--- src/rtl/uart_sync_fifo_128x8.sv ---
// ---------------------------------------------------------------------------
// uart_sync_fifo_128x8
// Single-clock byte FIFO used on the UART TX and RX data paths. It is a ring
// buffer over a 128x8 memory, with a registered RAM read address, an
// occupancy counter and full/empty/threshold flags.
//
// Ports
//   clock     in   1           single clock, all logic on rising edge
//   reset_n   in   1           asynchronous active-low reset
//   data_in   in   FIFO_WIDTH  write data
//   read_n    in   1           pop strobe, active low, one pop per low cycle
//   write_n   in   1           push strobe, active low, one push per low cycle
//   level     in   FIFO_BITS   threshold for the half flag
//   data_out  out  FIFO_WIDTH  registered read data
//   full      out  1           occupancy == FIFO_DEPTH-1
//   empty     out  1           occupancy == 0
//   half      out  1           occupancy >= level (unsigned)
//
// Usable capacity is FIFO_DEPTH-1. There is no overflow or underflow
// protection: the counter simply wraps, so callers must honour full/empty.
// ---------------------------------------------------------------------------
module uart_sync_fifo_128x8 #(
  parameter int FIFO_DEPTH = 128,
  parameter int FIFO_BITS  = 7,
  parameter int FIFO_WIDTH = 8
) (
  input  logic                  clock,
  input  logic                  reset_n,
  input  logic [FIFO_WIDTH-1:0] data_in,
  input  logic                  read_n,
  input  logic                  write_n,
  input  logic [FIFO_BITS-1:0]  level,
  output logic [FIFO_WIDTH-1:0] data_out,
  output logic                  full,
  output logic                  empty,
  output logic                  half
);

  logic [FIFO_WIDTH-1:0] mem_r [FIFO_DEPTH];
  logic [FIFO_BITS-1:0]  wr_ptr_r;
  logic [FIFO_BITS-1:0]  rd_ptr_r;
  logic [FIFO_BITS-1:0]  count_r;
  logic [FIFO_BITS-1:0]  addr_r;
  logic                  rd_hold_r;
  logic [FIFO_WIDTH-1:0] data_out_r;
  logic [FIFO_WIDTH-1:0] ram_q_s;
  logic                  wr_s;
  logic                  rd_s;

  localparam logic [FIFO_BITS-1:0] FULL_COUNT = FIFO_BITS'(FIFO_DEPTH - 1);

  assign wr_s = ~write_n;
  assign rd_s = ~read_n;

  // Memory array write port; contents are deliberately not reset.
  always_ff @(posedge clock) begin
    if (wr_s) begin
      mem_r[wr_ptr_r] <= data_in;
    end
  end

  // Read port is combinational from the array, so a write landing on the
  // registered address shows through on the following cycle.
  assign ram_q_s = mem_r[addr_r];

  // Pointers, occupancy counter and the registered RAM read address.
  // Pointer wrap 127->0 falls out of the FIFO_BITS-wide arithmetic.
  always_ff @(posedge clock or negedge reset_n) begin
    if (!reset_n) begin
      wr_ptr_r <= {FIFO_BITS{1'b0}};
      rd_ptr_r <= {FIFO_BITS{1'b0}};
      count_r  <= {FIFO_BITS{1'b0}};
      addr_r   <= {FIFO_BITS{1'b0}};
    end else begin
      addr_r <= rd_ptr_r;
      if (wr_s) begin
        wr_ptr_r <= wr_ptr_r + FIFO_BITS'(1);
      end
      if (rd_s) begin
        rd_ptr_r <= rd_ptr_r + FIFO_BITS'(1);
      end
      case ({wr_s, rd_s})
        2'b10:   count_r <= count_r + FIFO_BITS'(1);
        2'b01:   count_r <= count_r - FIFO_BITS'(1);
        default: count_r <= count_r;
      endcase
    end
  end

  // Output stage: rd_hold remembers that the previous edge was a pop, so the
  // byte addressed at that edge is captured one cycle later and then held.
  always_ff @(posedge clock or negedge reset_n) begin
    if (!reset_n) begin
      rd_hold_r  <= 1'b0;
      data_out_r <= {FIFO_WIDTH{1'b0}};
    end else begin
      rd_hold_r <= read_n;
      if (!rd_hold_r) begin
        data_out_r <= ram_q_s;
      end
    end
  end

  assign data_out = data_out_r;
  assign full     = (count_r == FULL_COUNT);
  assign empty    = (count_r == {FIFO_BITS{1'b0}});
  assign half     = (count_r >= level);

endmodule

--- config.mk ---
export PLATFORM = ihp-sg13g2
export DESIGN_NAME = uart_sync_fifo_128x8
export DESIGN_NICKNAME = d
export VERILOG_FILES = /design/src/rtl/uart_sync_fifo_128x8.sv
export SDC_FILE = /design/constraint.sdc
export NUM_CORES = 1
export LEC_CHECK = 0
export BUFFER_PORTS_ARGS = -buffer_cell sg13g2_buf_2
export CORE_UTILIZATION = 67
export CTS_CLUSTER_DIAMETER = 200
export CTS_CLUSTER_SIZE = 5
export DETAILED_ROUTE_END_ITERATION = 10
export PLACE_DENSITY = 0.95
export SLEW_MARGIN = 0
export SYNTH_ARGS = -nofsm -noshare
export SYNTH_HDL_FRONTEND = slang
export SYNTH_SLANG_ARGS = --single-unit
--- constraint.sdc ---
create_clock -name clock -period 2.7 [get_ports clock]
set_input_delay 0.405 -clock clock [delete_from_list [all_inputs] [get_ports clock]]
set_output_delay 0.405 -clock clock [all_outputs]
set_load 0.005 [all_outputs]
### Yosys cells after proc, flatten, opt, wreduce, memory -nomap -nowiden

Memories as Yosys holds them, arrays and structs flattened. A register that Yosys moved wholly into a read port is not among the register bits.
Index checks and enable logic that the tools add are counted.

* register bits: 29
* latch bits: 0
* bits in writable memories: 1024
* memory bits (read-only): 0
* output and inout bits: 11
* logic and storage cells: 22
* memories kept: 1

* add/subtract/negate cells: 4
* $mul: 0
* divide/modulo/power cells: 0
* order comparisons: 1
* equal/unequal tests: 3
* shift-type cells: 0
* multiplexer cells: 2
* bitwise operators: 2
* reductions and logical operators: 4

Memory list
* mem_r: depth 128, bits a word 8, rd ports 1, clocked after Yosys merged registers in 1, wr ports 1, RTL line 39 `logic [FIFO_WIDTH-1:0] mem_r [FIFO_DEPTH];`

Operators by type and width (number)
* 7-bit by 1-bit adder with 7-bit output, second input constant: 3
* 7-bit case mux with 2 select lines: 1
* 7-bit == test, second input constant: 1
* 7-bit >= comparator: 1
* 7-bit logical NOT: 1
* 7-bit by 1-bit subtractor with 7-bit output, second input constant: 1
* 2-bit by 1-bit == test with 1-bit output, second input constant: 1
* 2-bit == test, second input constant: 1
* 1-bit logical NOT: 2
* 1-bit inverter: 2
* 2-bit nonzero test: 1
* 1-bit 2-to-1 mux: 1

### Logic depth before layout (Yosys ltp)

Gate-level depths: netlist of run 1.

* word-level depth: 3
* mapped depth: 10
* depth with buffers taken out: 6

### Worst setup path before layout of run 1

OpenSTA, ideal clock, no wires.

* path type: input to output
* start point: in level[0]
* end point: out half
* arrival time: 928 ps
* slack: 1367 ps
* stages on the path: 6
* path buffers: 0
* path through: nor2b_1 > a221oi_1 > nor3_1 > o21ai_1 > a221oi_1 > nor2b_1

* word-level cells in the longest chain between the ends: 1

Ends and longest elaborated chain
* from (decl): RTL line 32 `input logic [FIFO_BITS-1:0] level,`
* 7-bit >= comparator: RTL line 107 `assign half = (count_r >= level);`
* to (decl): RTL line 36 `output logic half`

Every way passes these cells.

### Worst setup path after layout of run 1

* start point: reg wr_ptr_r[3]
* end point: mem mem_r[23][4]

RTL lines
* from (decl): RTL line 40 `logic [FIFO_BITS-1:0] wr_ptr_r;`
* from (signal assigned): RTL line 70 `wr_ptr_r <= {FIFO_BITS{1'b0}};`
* from (signal assigned): RTL line 77 `wr_ptr_r <= wr_ptr_r + FIFO_BITS'(1);`
* to (decl): RTL line 39

Straight into the memory's write port.

==> flow_summary.json, run 1 <==
{
  "clock_sinks": 1061,
  "fp.dieH_um": 405,
  "dieWidth_um": 405,
  "cts_buffers": 262,
  "yosysSeqAreaShare": 0.568,
  "critPathRequiredTime_ns": 3.00,
  "synth_warnings": 1,
  "syn-cell-area_um2": 91600,
  "dieArea_um2": 164000,
  "cts_resized": 0,
  "initial_core_util": 0.677,
  "min_to": "rd_hold_r",
  "drive_gt1_frac": 0.0808,
  "yosysTopAreaCell": "dfrbpq_1",
  "synth_cell_type_count": 40,
  "drt_iter0_drc": 3758,
  "grt_antenna_before_repair": 0,
  "critPathLaunchType": "flop",
  "hpwl_mm": 136,
  "crit_start": "wr_ptr_r[3]",
  "ant_nets": 0,
  "ios": 30,
  "reg2reg_depth": 5,
  "fmax_mhz": 382,
  "drv_fanout": 1,
  "routedWlPerCell_um": 49.1,
  "violations": "fanout limit",
  "drt_wl_total_mm": 230,
  "core_area_um2": 135000,
  "r2r-end": "mem_r[23][4]",
  "diodes": 0,
  "finalCritPeriodShare": 0.969,
  "peakVddDrop_uv": 6440,
  "hp-start": "read_n",
  "grt_pass1_wl_mm": 328,
  "postCtsSetupBuffers": 0,
  "ys_ff_latch": 1061,
  "yosysTopAreaCellShare": 0.568,
  "tightest_slew_ns": 0.758,
  "clockBufferDepth": 4,
  "drt_first_pass_iters": 5,
  "route.vias.total": 35700,
  "critPathKind": "reg2reg",
  "clock_skew_ns": 0.0281,
  "worstPathMaxFanout": 8,
  "dr_wl_metal3_mm": 88.8,
  "grt_max_degree": 17,
  "highest_layer": "Metal5",
  "setup_viol": 0,
  "hold_viol": 0,
  "rsz0062_at_grt": "no",
  "drc_errors": 0,
  "rows": 97,
  "synth_area_leaders": "dfrbpq_1 (57%), mux2_1 (21%), mux4_1 (11%)",
  "maxSlewViolCount": 0,
  "htree_num_levels": 5,
  "tritoncts": "done",
  "relSlewSlack": 0.698,
  "fin_tns_setup_ns": 0,
  "place_congestion": 0.524,
  "cp.arrival_ns": 2.91,
  "ctsHoldBuffers": 0,
  "synth_cells": 3353,
  "stdcell_area_um2": 110000,
  "final_nets": 4689,
  "wl_metal2_mm": 111,
  "r2r_slack_ns": 0.08,
  "hold_class": "in2reg",
  "syn-mean-instance-area_um2": 27.3,
  "route.metal4.wl_mm": 28.3,
  "powerDensity_nw_per_um2": 534,
  "grt_overflow_total": 0,
  "area_growth_pct": 19.8,
  "cap_viol_max_count": 0,
  "placed_area_um2": 97300,
  "vias_per_cell": 7.62,
  "insertion_delay_ns": 0.44,
  "clk_pin_slew_ns": 0.02,
  "track_usage": 0.178,
  "port_buffers": 29,
  "clockRootBuffer": "buf_16",
  "cp-end-kind": "flop",
  "tap_cells": 0,
  "leakage_uw": 2.71,
  "holdPathStages": 1,
  "regToRegStartpoint": "wr_ptr_r[3]",
  "first_global_vias": 35600,
  "fin_crit_ns": 2.62,
  "status": "complete, but fails checks"
}
[layout by cell type, fill, tap and decap left out, types with 35 or more instances in the layout]
master and instances:
a22oi_1 56, buf_1 367, buf_16 273, buf_2 61
dfrbpq_1 1061, mux2_1 1054, mux4_1 264, nand2_1 120
nor2_1 71, nor2b_1 35, tiehi 1024
[power by group]
group,switching (µW),internal (µW),total [µW]
clock network,6130,14700,20800
logic,5400,6460,11900
registers,1290,24600,25900
total,12800,45700,58600
[through the flow]
step | util | cells | hold WS [ns] | power [µW] | worst slack, ns
after floorplan | - | 4376 | 0.202 | 34800 | 1.37
after detailed placement | 0.719 | 4406 | 0.216 | 36800 | 0.418
after CTS | 0.811 | 4681 | 0.142 | 58000 | 0.304
after global placement | 0.719 | 4406 | 0.210 | 36500 | 0.513
final | 0.811 | 4681 | 0.193 | 58600 | 0.0833
after global routing | 0.811 | 4681 | 0.137 | 59400 | 0.167
[how the worst max path moves through the flow]
stage | to | slack [ns] | cells after the start
2_1_floorplan | half | 1.37 | 6
3_3_place_gp | mem_r[23][2] | 0.51 | 5
3_5_place_dp | mem_r[27][4] | 0.42 | 5
4_1_cts | mem_r[23][4] | 0.30 | 5
5_1_grt | mem_r[27][2] | 0.17 | 5
6_report | mem_r[23][4] | 0.08 | 5
[cell usage after synthesis]
library cell,count
nor2b_2,4
inv_4,2
or4_1,8
and4_1,3
a21o_1,4
xor2_1,4
and2_1,13
and3_2,3
buf_8,51
inv_1,11
nor3_1,21
nor4_1,13
or2_1,7
nand2_2,3
dfrbpq_1,1061
nor3_2,4
mux4_1,264
nand2b_2,1
nand4_1,21
nor2_1,71
tiehi,1
nor2_2,6
buf_2,113
a21oi_1,24
mux2_1,1054
nand3b_1,1
buf_16,11
nand2b_1,30
buf_1,139
o21ai_1,32
xnor2_1,16
and3_1,2
nor4_2,4
nor2b_1,35
nand2_1,120
a221oi_1,12
inv_2,3
buf_4,97
a22oi_1,56
nand3_1,28
[layout make-up]
cell class	count	area (µm²)
sequential	1061	52000
multi-input combinational	1864	34300
fill	3500	25600
clock buffer	274	12400
tie	1024	7430
timing repair buffer	441	3460
inverter	16	103
clock inverter	1	5.44
[cells by family after synthesis]
group / synth area share
simple gates: 0.0385
mux: 0.319
xor+xnor: 0.00317
buf+inv: 0.0573
compound gates: 0.0146
other cells: 0.0000793
flops: 0.568
[per-layer routing]
metal   global-route usage  vias up
Metal4              0.0455      153
Metal2               0.443    17700
Metal1                   -    15000
Metal3               0.245     2842
Metal5             0.00273        -
[flip-flops by register name, summed over array words and instances (netlist names)]
signal and cells:
wr_ptr_r 7, addr_r 7, mem_r 1024, rd_ptr_r 7, data_out 8, rd_hold_r 1
count_r 7
[critical path: stages (launching register included)]
cell	delay [ns]
dfrbpq_1	0.23
buf_1	0.18
nand2b_1	0.37
nor3_1	0.68
nor2b_1	0.72
mux2_1	0.30
Power figures use the tool's default switching activity.
==> inputs of run 2 (changes only) <==
--- a/config.mk
+++ b/config.mk
@@ -6,11 +6,12 @@
 export NUM_CORES = 1
 export LEC_CHECK = 0
 export BUFFER_PORTS_ARGS = -buffer_cell sg13g2_buf_2
-export CORE_UTILIZATION = 67
+export CORE_ASPECT_RATIO = 1.25
+export CORE_UTILIZATION = 56
 export CTS_CLUSTER_DIAMETER = 200
 export CTS_CLUSTER_SIZE = 5
 export DETAILED_ROUTE_END_ITERATION = 10
-export PLACE_DENSITY = 0.95
+export PLACE_DENSITY = 0.89
 export SLEW_MARGIN = 0
 export SYNTH_ARGS = -nofsm -noshare
 export SYNTH_HDL_FRONTEND = slang
==> constraint.sdc (replaced) <==
create_clock -name clock -period 2.1 [get_ports clock]
set_input_delay 0.315 -clock clock [delete_from_list [all_inputs] [get_ports clock]]
set_output_delay 0.315 -clock clock [all_outputs]
set_load 0.005 [all_outputs]
==> run 2 against run 1 <==
The run still ends with fanout limit unresolved. Critical path type unchanged. Hold slack got worse by 0.0023 ns. Clock power rose by 28%. Sequential cell count did not move. Non-clock buffer count rose by 102. Sequential power rose by 28%. Critical endpoint is now data_out[1].
==> flow_summary.json, run 2 (synthesis gave the netlist of run 1 again) <==
{
  "grt_pass1_wl_mm": 301,
  "place_congestion": 0.514,
  "cpMostUsedCell": "buf_2",
  "multi_input_area_um2": 34300,
  "cap_viol_max_count": 0,
  "leakage_uw": 4.27,
  "dieArea_um2": 193000,
  "fin_crit_ns": 2.03,
  "route.vias.total": 34000,
  "status": "complete, but fails checks",
  "worstPathMaxFanout": 8,
  "cp_slowest_cell": "mux4_1",
  "maxSlewViolCount": 0,
  "clockRootBuffer": "buf_16",
  "tap_cells": 0,
  "hold_class": "in2async",
  "cp.depth": 10,
  "finalCoreUtilization": 0.682,
  "reg2reg_depth": 10,
  "peakVddDrop_uv": 9200,
  "diodes": 0,
  "drt_first_pass_iters": 5,
  "dieWidth_um": 397,
  "fillers": 5957,
  "relSlewSlack": 0.788,
  "fmax_mhz": 494,
  "area_growth_pct": 21.0,
  "track_usage": 0.138,
  "hpwl_mm": 136,
  "grt_overflow_total": 0,
  "largest_reg_flops": 1024,
  "final_nets": 4791,
  "critPathLaunchType": "flop",
  "grt_max_degree": 17,
  "drt_wl_total_mm": 210,
  "port_buffers": 29,
  "drc_errors": 0,
  "cp_cell_sequence": "buf_8 -> buf_2 -> buf_4 -> buf_2 -> mux4_1 -> a22oi_1 -> a21oi_1 -> nor4_2 -> nand2b_1 -> nand4_1",
  "dr_wl_metal3_mm": 81.4,
  "placed_area_um2": 98300,
  "route.metal4.wl_mm": 21.3,
  "ant_nets": 0,
  "postCtsSetupBuffers": 0,
  "final_cell_mix": "dfrbpq_1 (1,061), mux2_1 (1,054), tiehi (1,024), buf_1 (387), buf_16 (273)",
  "initial_core_util": 0.564,
  "cp-end-kind": "flop",
  "final_common_cell": "dfrbpq_1",
  "insertion_delay_ns": 0.43,
  "routedWlPerCell_um": 44.0,
  "setup_viol": 0,
  "cts_buffers": 262,
  "cp_num_buf_inv": 4,
  "critPathTopFamily": "buffers and inverters",
  "tritoncts": "done",
  "vias_per_cell": 7.11,
  "rows": 119,
  "drt_iter0_drc": 2838,
  "regArea_um2": 52000,
  "finalCritPeriodShare": 0.965,
  "stdcell_area_um2": 111000,
  "critPathRequiredTime_ns": 2.39,
  "first_global_vias": 34300,
  "cp.arrival_ns": 2.31,
  "regMostFlops": "mem_r",
  "rsz0062_at_grt": "no",
  "fp.dieH_um": 487,
  "violations": "fanout limit",
  "clock_sinks": 1061,
  "tightest_slew_ns": 0.531,
  "drv_fanout": 1,
  "grt_antenna_before_repair": 1,
  "core_area_um2": 162000,
  "hold_viol": 0,
  "ios": 30,
  "critPathKind": "reg2reg",
  "clockBufferDepth": 4,
  "fin_tns_setup_ns": 0,
  "wl_metal2_mm": 107,
  "clock_skew_ns": 0.0137,
  "powerDensity_nw_per_um2": 678,
  "drive_gt1_frac": 0.0960,
  "htree_num_levels": 5,
  "cp_slowest_stage_delay_ns": 0.27,
  "clk_pin_slew_ns": 0.02
}
-- run 2: cell type report --
cell class / instances / share of cell area
sequential: 1061 / 0.469
multi-input combinational: 1864 / 0.310
clock buffer: 274 / 0.112
tie: 1024 / 0.0671
timing repair buffer: 543 / 0.0407
inverter: 16 / 0.000934
clock inverter: 1 / 0.0000491
-- run 2: where the power goes --
group          total, µW  switching, µW  internal, µW
Combinational      15400           6870          8540
Sequential         33100           1420         31600
Clock              26600           7750         18900
Total              75100          16000         59000
-- run 2: path summary, 6_finish.rpt --
kind / startpoint / to / slack, ns
min: reset_n / data_out[2] / 0.19
min in group clock: rd_ptr_r[6] / addr_r[6] / 0.23
max: addr_r[2] / data_out[1] / 0.07
max reg2reg: addr_r[2] / data_out[1] / 0.07
max in group asynchronous: reset_n / addr_r[6] / 1.32
min reg2reg: rd_ptr_r[6] / addr_r[6] / 0.23
-- run 2: per-layer routing --
| layer | part of all wire | vias up | track usage |
|---|---|---|---|
| Metal5 | 0.0015 | - | 0 |
| Metal4 | 0.10 | 43 | 0.0247 |
| Metal1 | - | 15200 | - |
| Metal2 | 0.51 | 16600 | 0.358 |
| Metal3 | 0.39 | 2199 | 0.190 |
-- run 2: repair_timing --
action,in CTS,in global routing
resized for setup,0,1
endpoints found under the setup margin,0,1
hold buffers,0,1
hold endpoints to repair,0,1
-- run 2: stage by stage --
stage	total power, µW	hold slack (ns)	std cells	setup WS, ns
2_1_floorplan	44800	0.202	4376	0.805
3_3_place_gp	47400	0.210	4507	0.217
3_5_place_dp	47700	0.214	4507	0.218
4_1_cts	74500	0.0213	4782	0.0369
5_1_grt	76400	0.114	4783	0.0121
6_report	75100	0.191	4783	0.0739
==> inputs of run 3 (changes only) <==
--- a/config.mk
+++ b/config.mk
@@ -7,11 +7,11 @@
 export LEC_CHECK = 0
 export BUFFER_PORTS_ARGS = -buffer_cell sg13g2_buf_2
 export CORE_ASPECT_RATIO = 1.25
-export CORE_UTILIZATION = 56
+export CORE_UTILIZATION = 62
 export CTS_CLUSTER_DIAMETER = 200
 export CTS_CLUSTER_SIZE = 5
 export DETAILED_ROUTE_END_ITERATION = 10
-export PLACE_DENSITY = 0.89
+export PLACE_DENSITY = 0.93
 export SLEW_MARGIN = 0
 export SYNTH_ARGS = -nofsm -noshare
 export SYNTH_HDL_FRONTEND = slang
==> constraint.sdc (replaced) <==
create_clock -name clock -period 1.88 [get_ports clock]
set_input_delay 0.282 -clock clock [delete_from_list [all_inputs] [get_ports clock]]
set_output_delay 0.282 -clock clock [all_outputs]
set_load 0.005 [all_outputs]
==> run 3 against run 2 <==
The flow finishes with violations (fanout limit, setup timing). Wire length grew 14%. Largest cell class unchanged. Via count grew 9.0%. Maximum frequency grew 4.9%. Register-to-register slack lost 0.13 ns. Critical path depth shrank 1. Critical endpoint unchanged. Die area shrank 8.9%. Clock skew grew 0.0064 ns. Worst setup slack lost 0.13 ns. Sequential cell count is the same. Cell count grew 1.2%. Clock power grew 13%. Largest power group unchanged. Clock-buffer cell count is the same.
==> flow_summary.json, run 3 (synthesis gave the netlist of run 1 again) <==
{
  "cp_cell_sequence": "buf_8 -> buf_8 -> buf_1 -> nand2_1 -> o21ai_1 -> a21oi_1 -> a21o_1 -> o21ai_1 -> nand4_1",
  "postCtsSetupBuffers": 0,
  "clock_skew_ns": 0.0201,
  "tap_cells": 0,
  "diodes": 0,
  "drt_wl_total_mm": 239,
  "rsz0062_at_grt": "no",
  "core_area_um2": 147000,
  "htree_num_levels": 5,
  "tritoncts": "done",
  "dieWidth_um": 379,
  "power_frac_seq": 0.436,
  "drt_first_pass_iters": 5,
  "clockBufferDepth": 4,
  "drt_iter0_drc": 4041,
  "clk_pin_slew_ns": 0.02,
  "first_global_vias": 36900,
  "final_nets": 4848,
  "fin_crit_ns": 1.93,
  "grt_antenna_before_repair": 0,
  "place_congestion": 0.523,
  "internal_power_uw": 66300,
  "fp.dieH_um": 465,
  "cts_buffers": 262,
  "routedWlPerCell_um": 49.4,
  "final_common_cell": "dfrbpq_1",
  "cp_num_buf_inv": 3,
  "tightest_slew_ns": 0.505,
  "initial_core_util": 0.625,
  "critPathTopFamily": "compound AO/OA/AOI/OAI gates",
  "largest_reg_flops": 1024,
  "ios": 30,
  "regMostFlops": "mem_r",
  "clock_sinks": 1061,
  "track_usage": 0.173,
  "fillers": 4108,
  "critPathLaunchType": "flop",
  "grt_max_degree": 17,
  "insertion_delay_ns": 0.43,
  "vias_per_cell": 7.65,
  "fin_tns_setup_ns": -0.0777,
  "hold_viol": 0,
  "maxSlewViolCount": 0,
  "grt_overflow_total": 0,
  "cap_viol_max_count": 0,
  "leakage_uw": 3.36,
  "switchingPower_uw": 19000,
  "dieArea_um2": 176000,
  "grt_pass1_wl_mm": 339,
  "critPathRequiredTime_ns": 2.15,
  "cp_slowest_stage_delay_ns": 0.26,
  "drive_gt1_frac": 0.104,
  "powerDensity_nw_per_um2": 764,
  "route.vias.total": 37000,
  "drv_fanout": 1,
  "finalCritPeriodShare": 1.03,
  "setup_viol": 3,
  "status": "complete, but fails checks",
  "ant_nets": 0,
  "port_buffers": 29,
  "hold_class": "in2reg",
  "combPwrFrac": 0.212,
  "worstPathMaxFanout": 8,
  "cp_slowest_cell": "dfrbpq_1",
  "regArea_um2": 52000,
  "critPathKind": "reg2reg",
  "p_clk_frac": 0.352,
  "final_cell_mix": "dfrbpq_1 (1,059), mux2_1 (1,054), tiehi (1,024), buf_1 (407), buf_16 (274)",
  "multi_input_area_um2": 34400,
  "violations": "fanout limit, setup timing",
  "swShare": 0.223,
  "cp.arrival_ns": 2.20,
  "peakVddDrop_uv": 21100,
  "setup_ws_ns": -0.0517,
  "clockRootBuffer": "buf_16",
  "hold_ws_ns": 0.0533,
  "drc_errors": 0,
  "cp-end-kind": "flop",
  "fmax_mhz": 518,
  "rows": 113,
  "relSlewSlack": 0.799,
  "area_growth_pct": 22.0,
  "hpwl_mm": 139
}
==> run 3: per-layer routing <==
layer / track usage / vias up / wire, µm
Metal5: 0.00435 / - / 2630
Metal4: 0.0602 / 270 / 35100
Metal3: 0.219 / 3106 / 85400
Metal2: 0.434 / 18400 / 116000
Metal1: - / 15300 / -
==> run 3: final cells by class <==
cell class / instances / share of cell area
Inverter: 16 / 0.000926
Multi-Input combinational cell: 1864 / 0.308
Sequential cell: 1061 / 0.465
Tie cell: 1024 / 0.0665
Clock inverter: 1 / 0.0000487
Clock buffer: 274 / 0.111
Timing Repair Buffer: 600 / 0.0483
==> run 3: timing repair <==
item,4_1_cts,5_1_grt
setup endpoints to repair,1,30
pin swaps,0,1
hold buffers,0,0
resized for setup,1,7
==> run 3: power by group through the flow <==
stage	Clock, µW	Combinational [µW]	Sequential, µW
after global placement	0	16400	36900
after floorplan	0	13800	36200
after CTS	29700	17500	37100
final	30000	18100	37200
after global routing	30700	18500	37300
after detailed placement	0	16700	37000
==> run 3: path summary, 6_finish.rpt <==
path / start / to / slack [ns] / cells past startpoint
max in group asynchronous: reset_n / data_out[7] / 1.18 / 3
hold / removal: read_n / rd_hold_r / 0.05 / 1
setup / recovery: addr_r[2] / data_out[1] / -0.05 / 9
hold reg to reg: rd_ptr_r[6] / addr_r[6] / 0.22 / 0
setup reg to reg: addr_r[2] / data_out[1] / -0.05 / 9
min in group asynchronous: reset_n / addr_r[3] / 0.17 / 1
==> run 3: metrics by stage <==
| stage | total power (µW) | cell area [µm²] | cells | util | setup slack [ns] |
|---|---|---|---|---|---|
| after detailed placement | 53700 | 99200 | 4565 | 0.677 | 0.0290 |
| after floorplan | 50000 | 99000 | 4376 | - | 0.585 |
| after global routing | 86500 | 112000 | 4840 | 0.762 | 0.0164 |
| final | 85300 | 112000 | 4840 | 0.762 | -0.0517 |
| after global placement | 53300 | 99200 | 4565 | 0.677 | 0.0983 |
| after CTS | 84300 | 112000 | 4840 | 0.762 | 0.0293 |
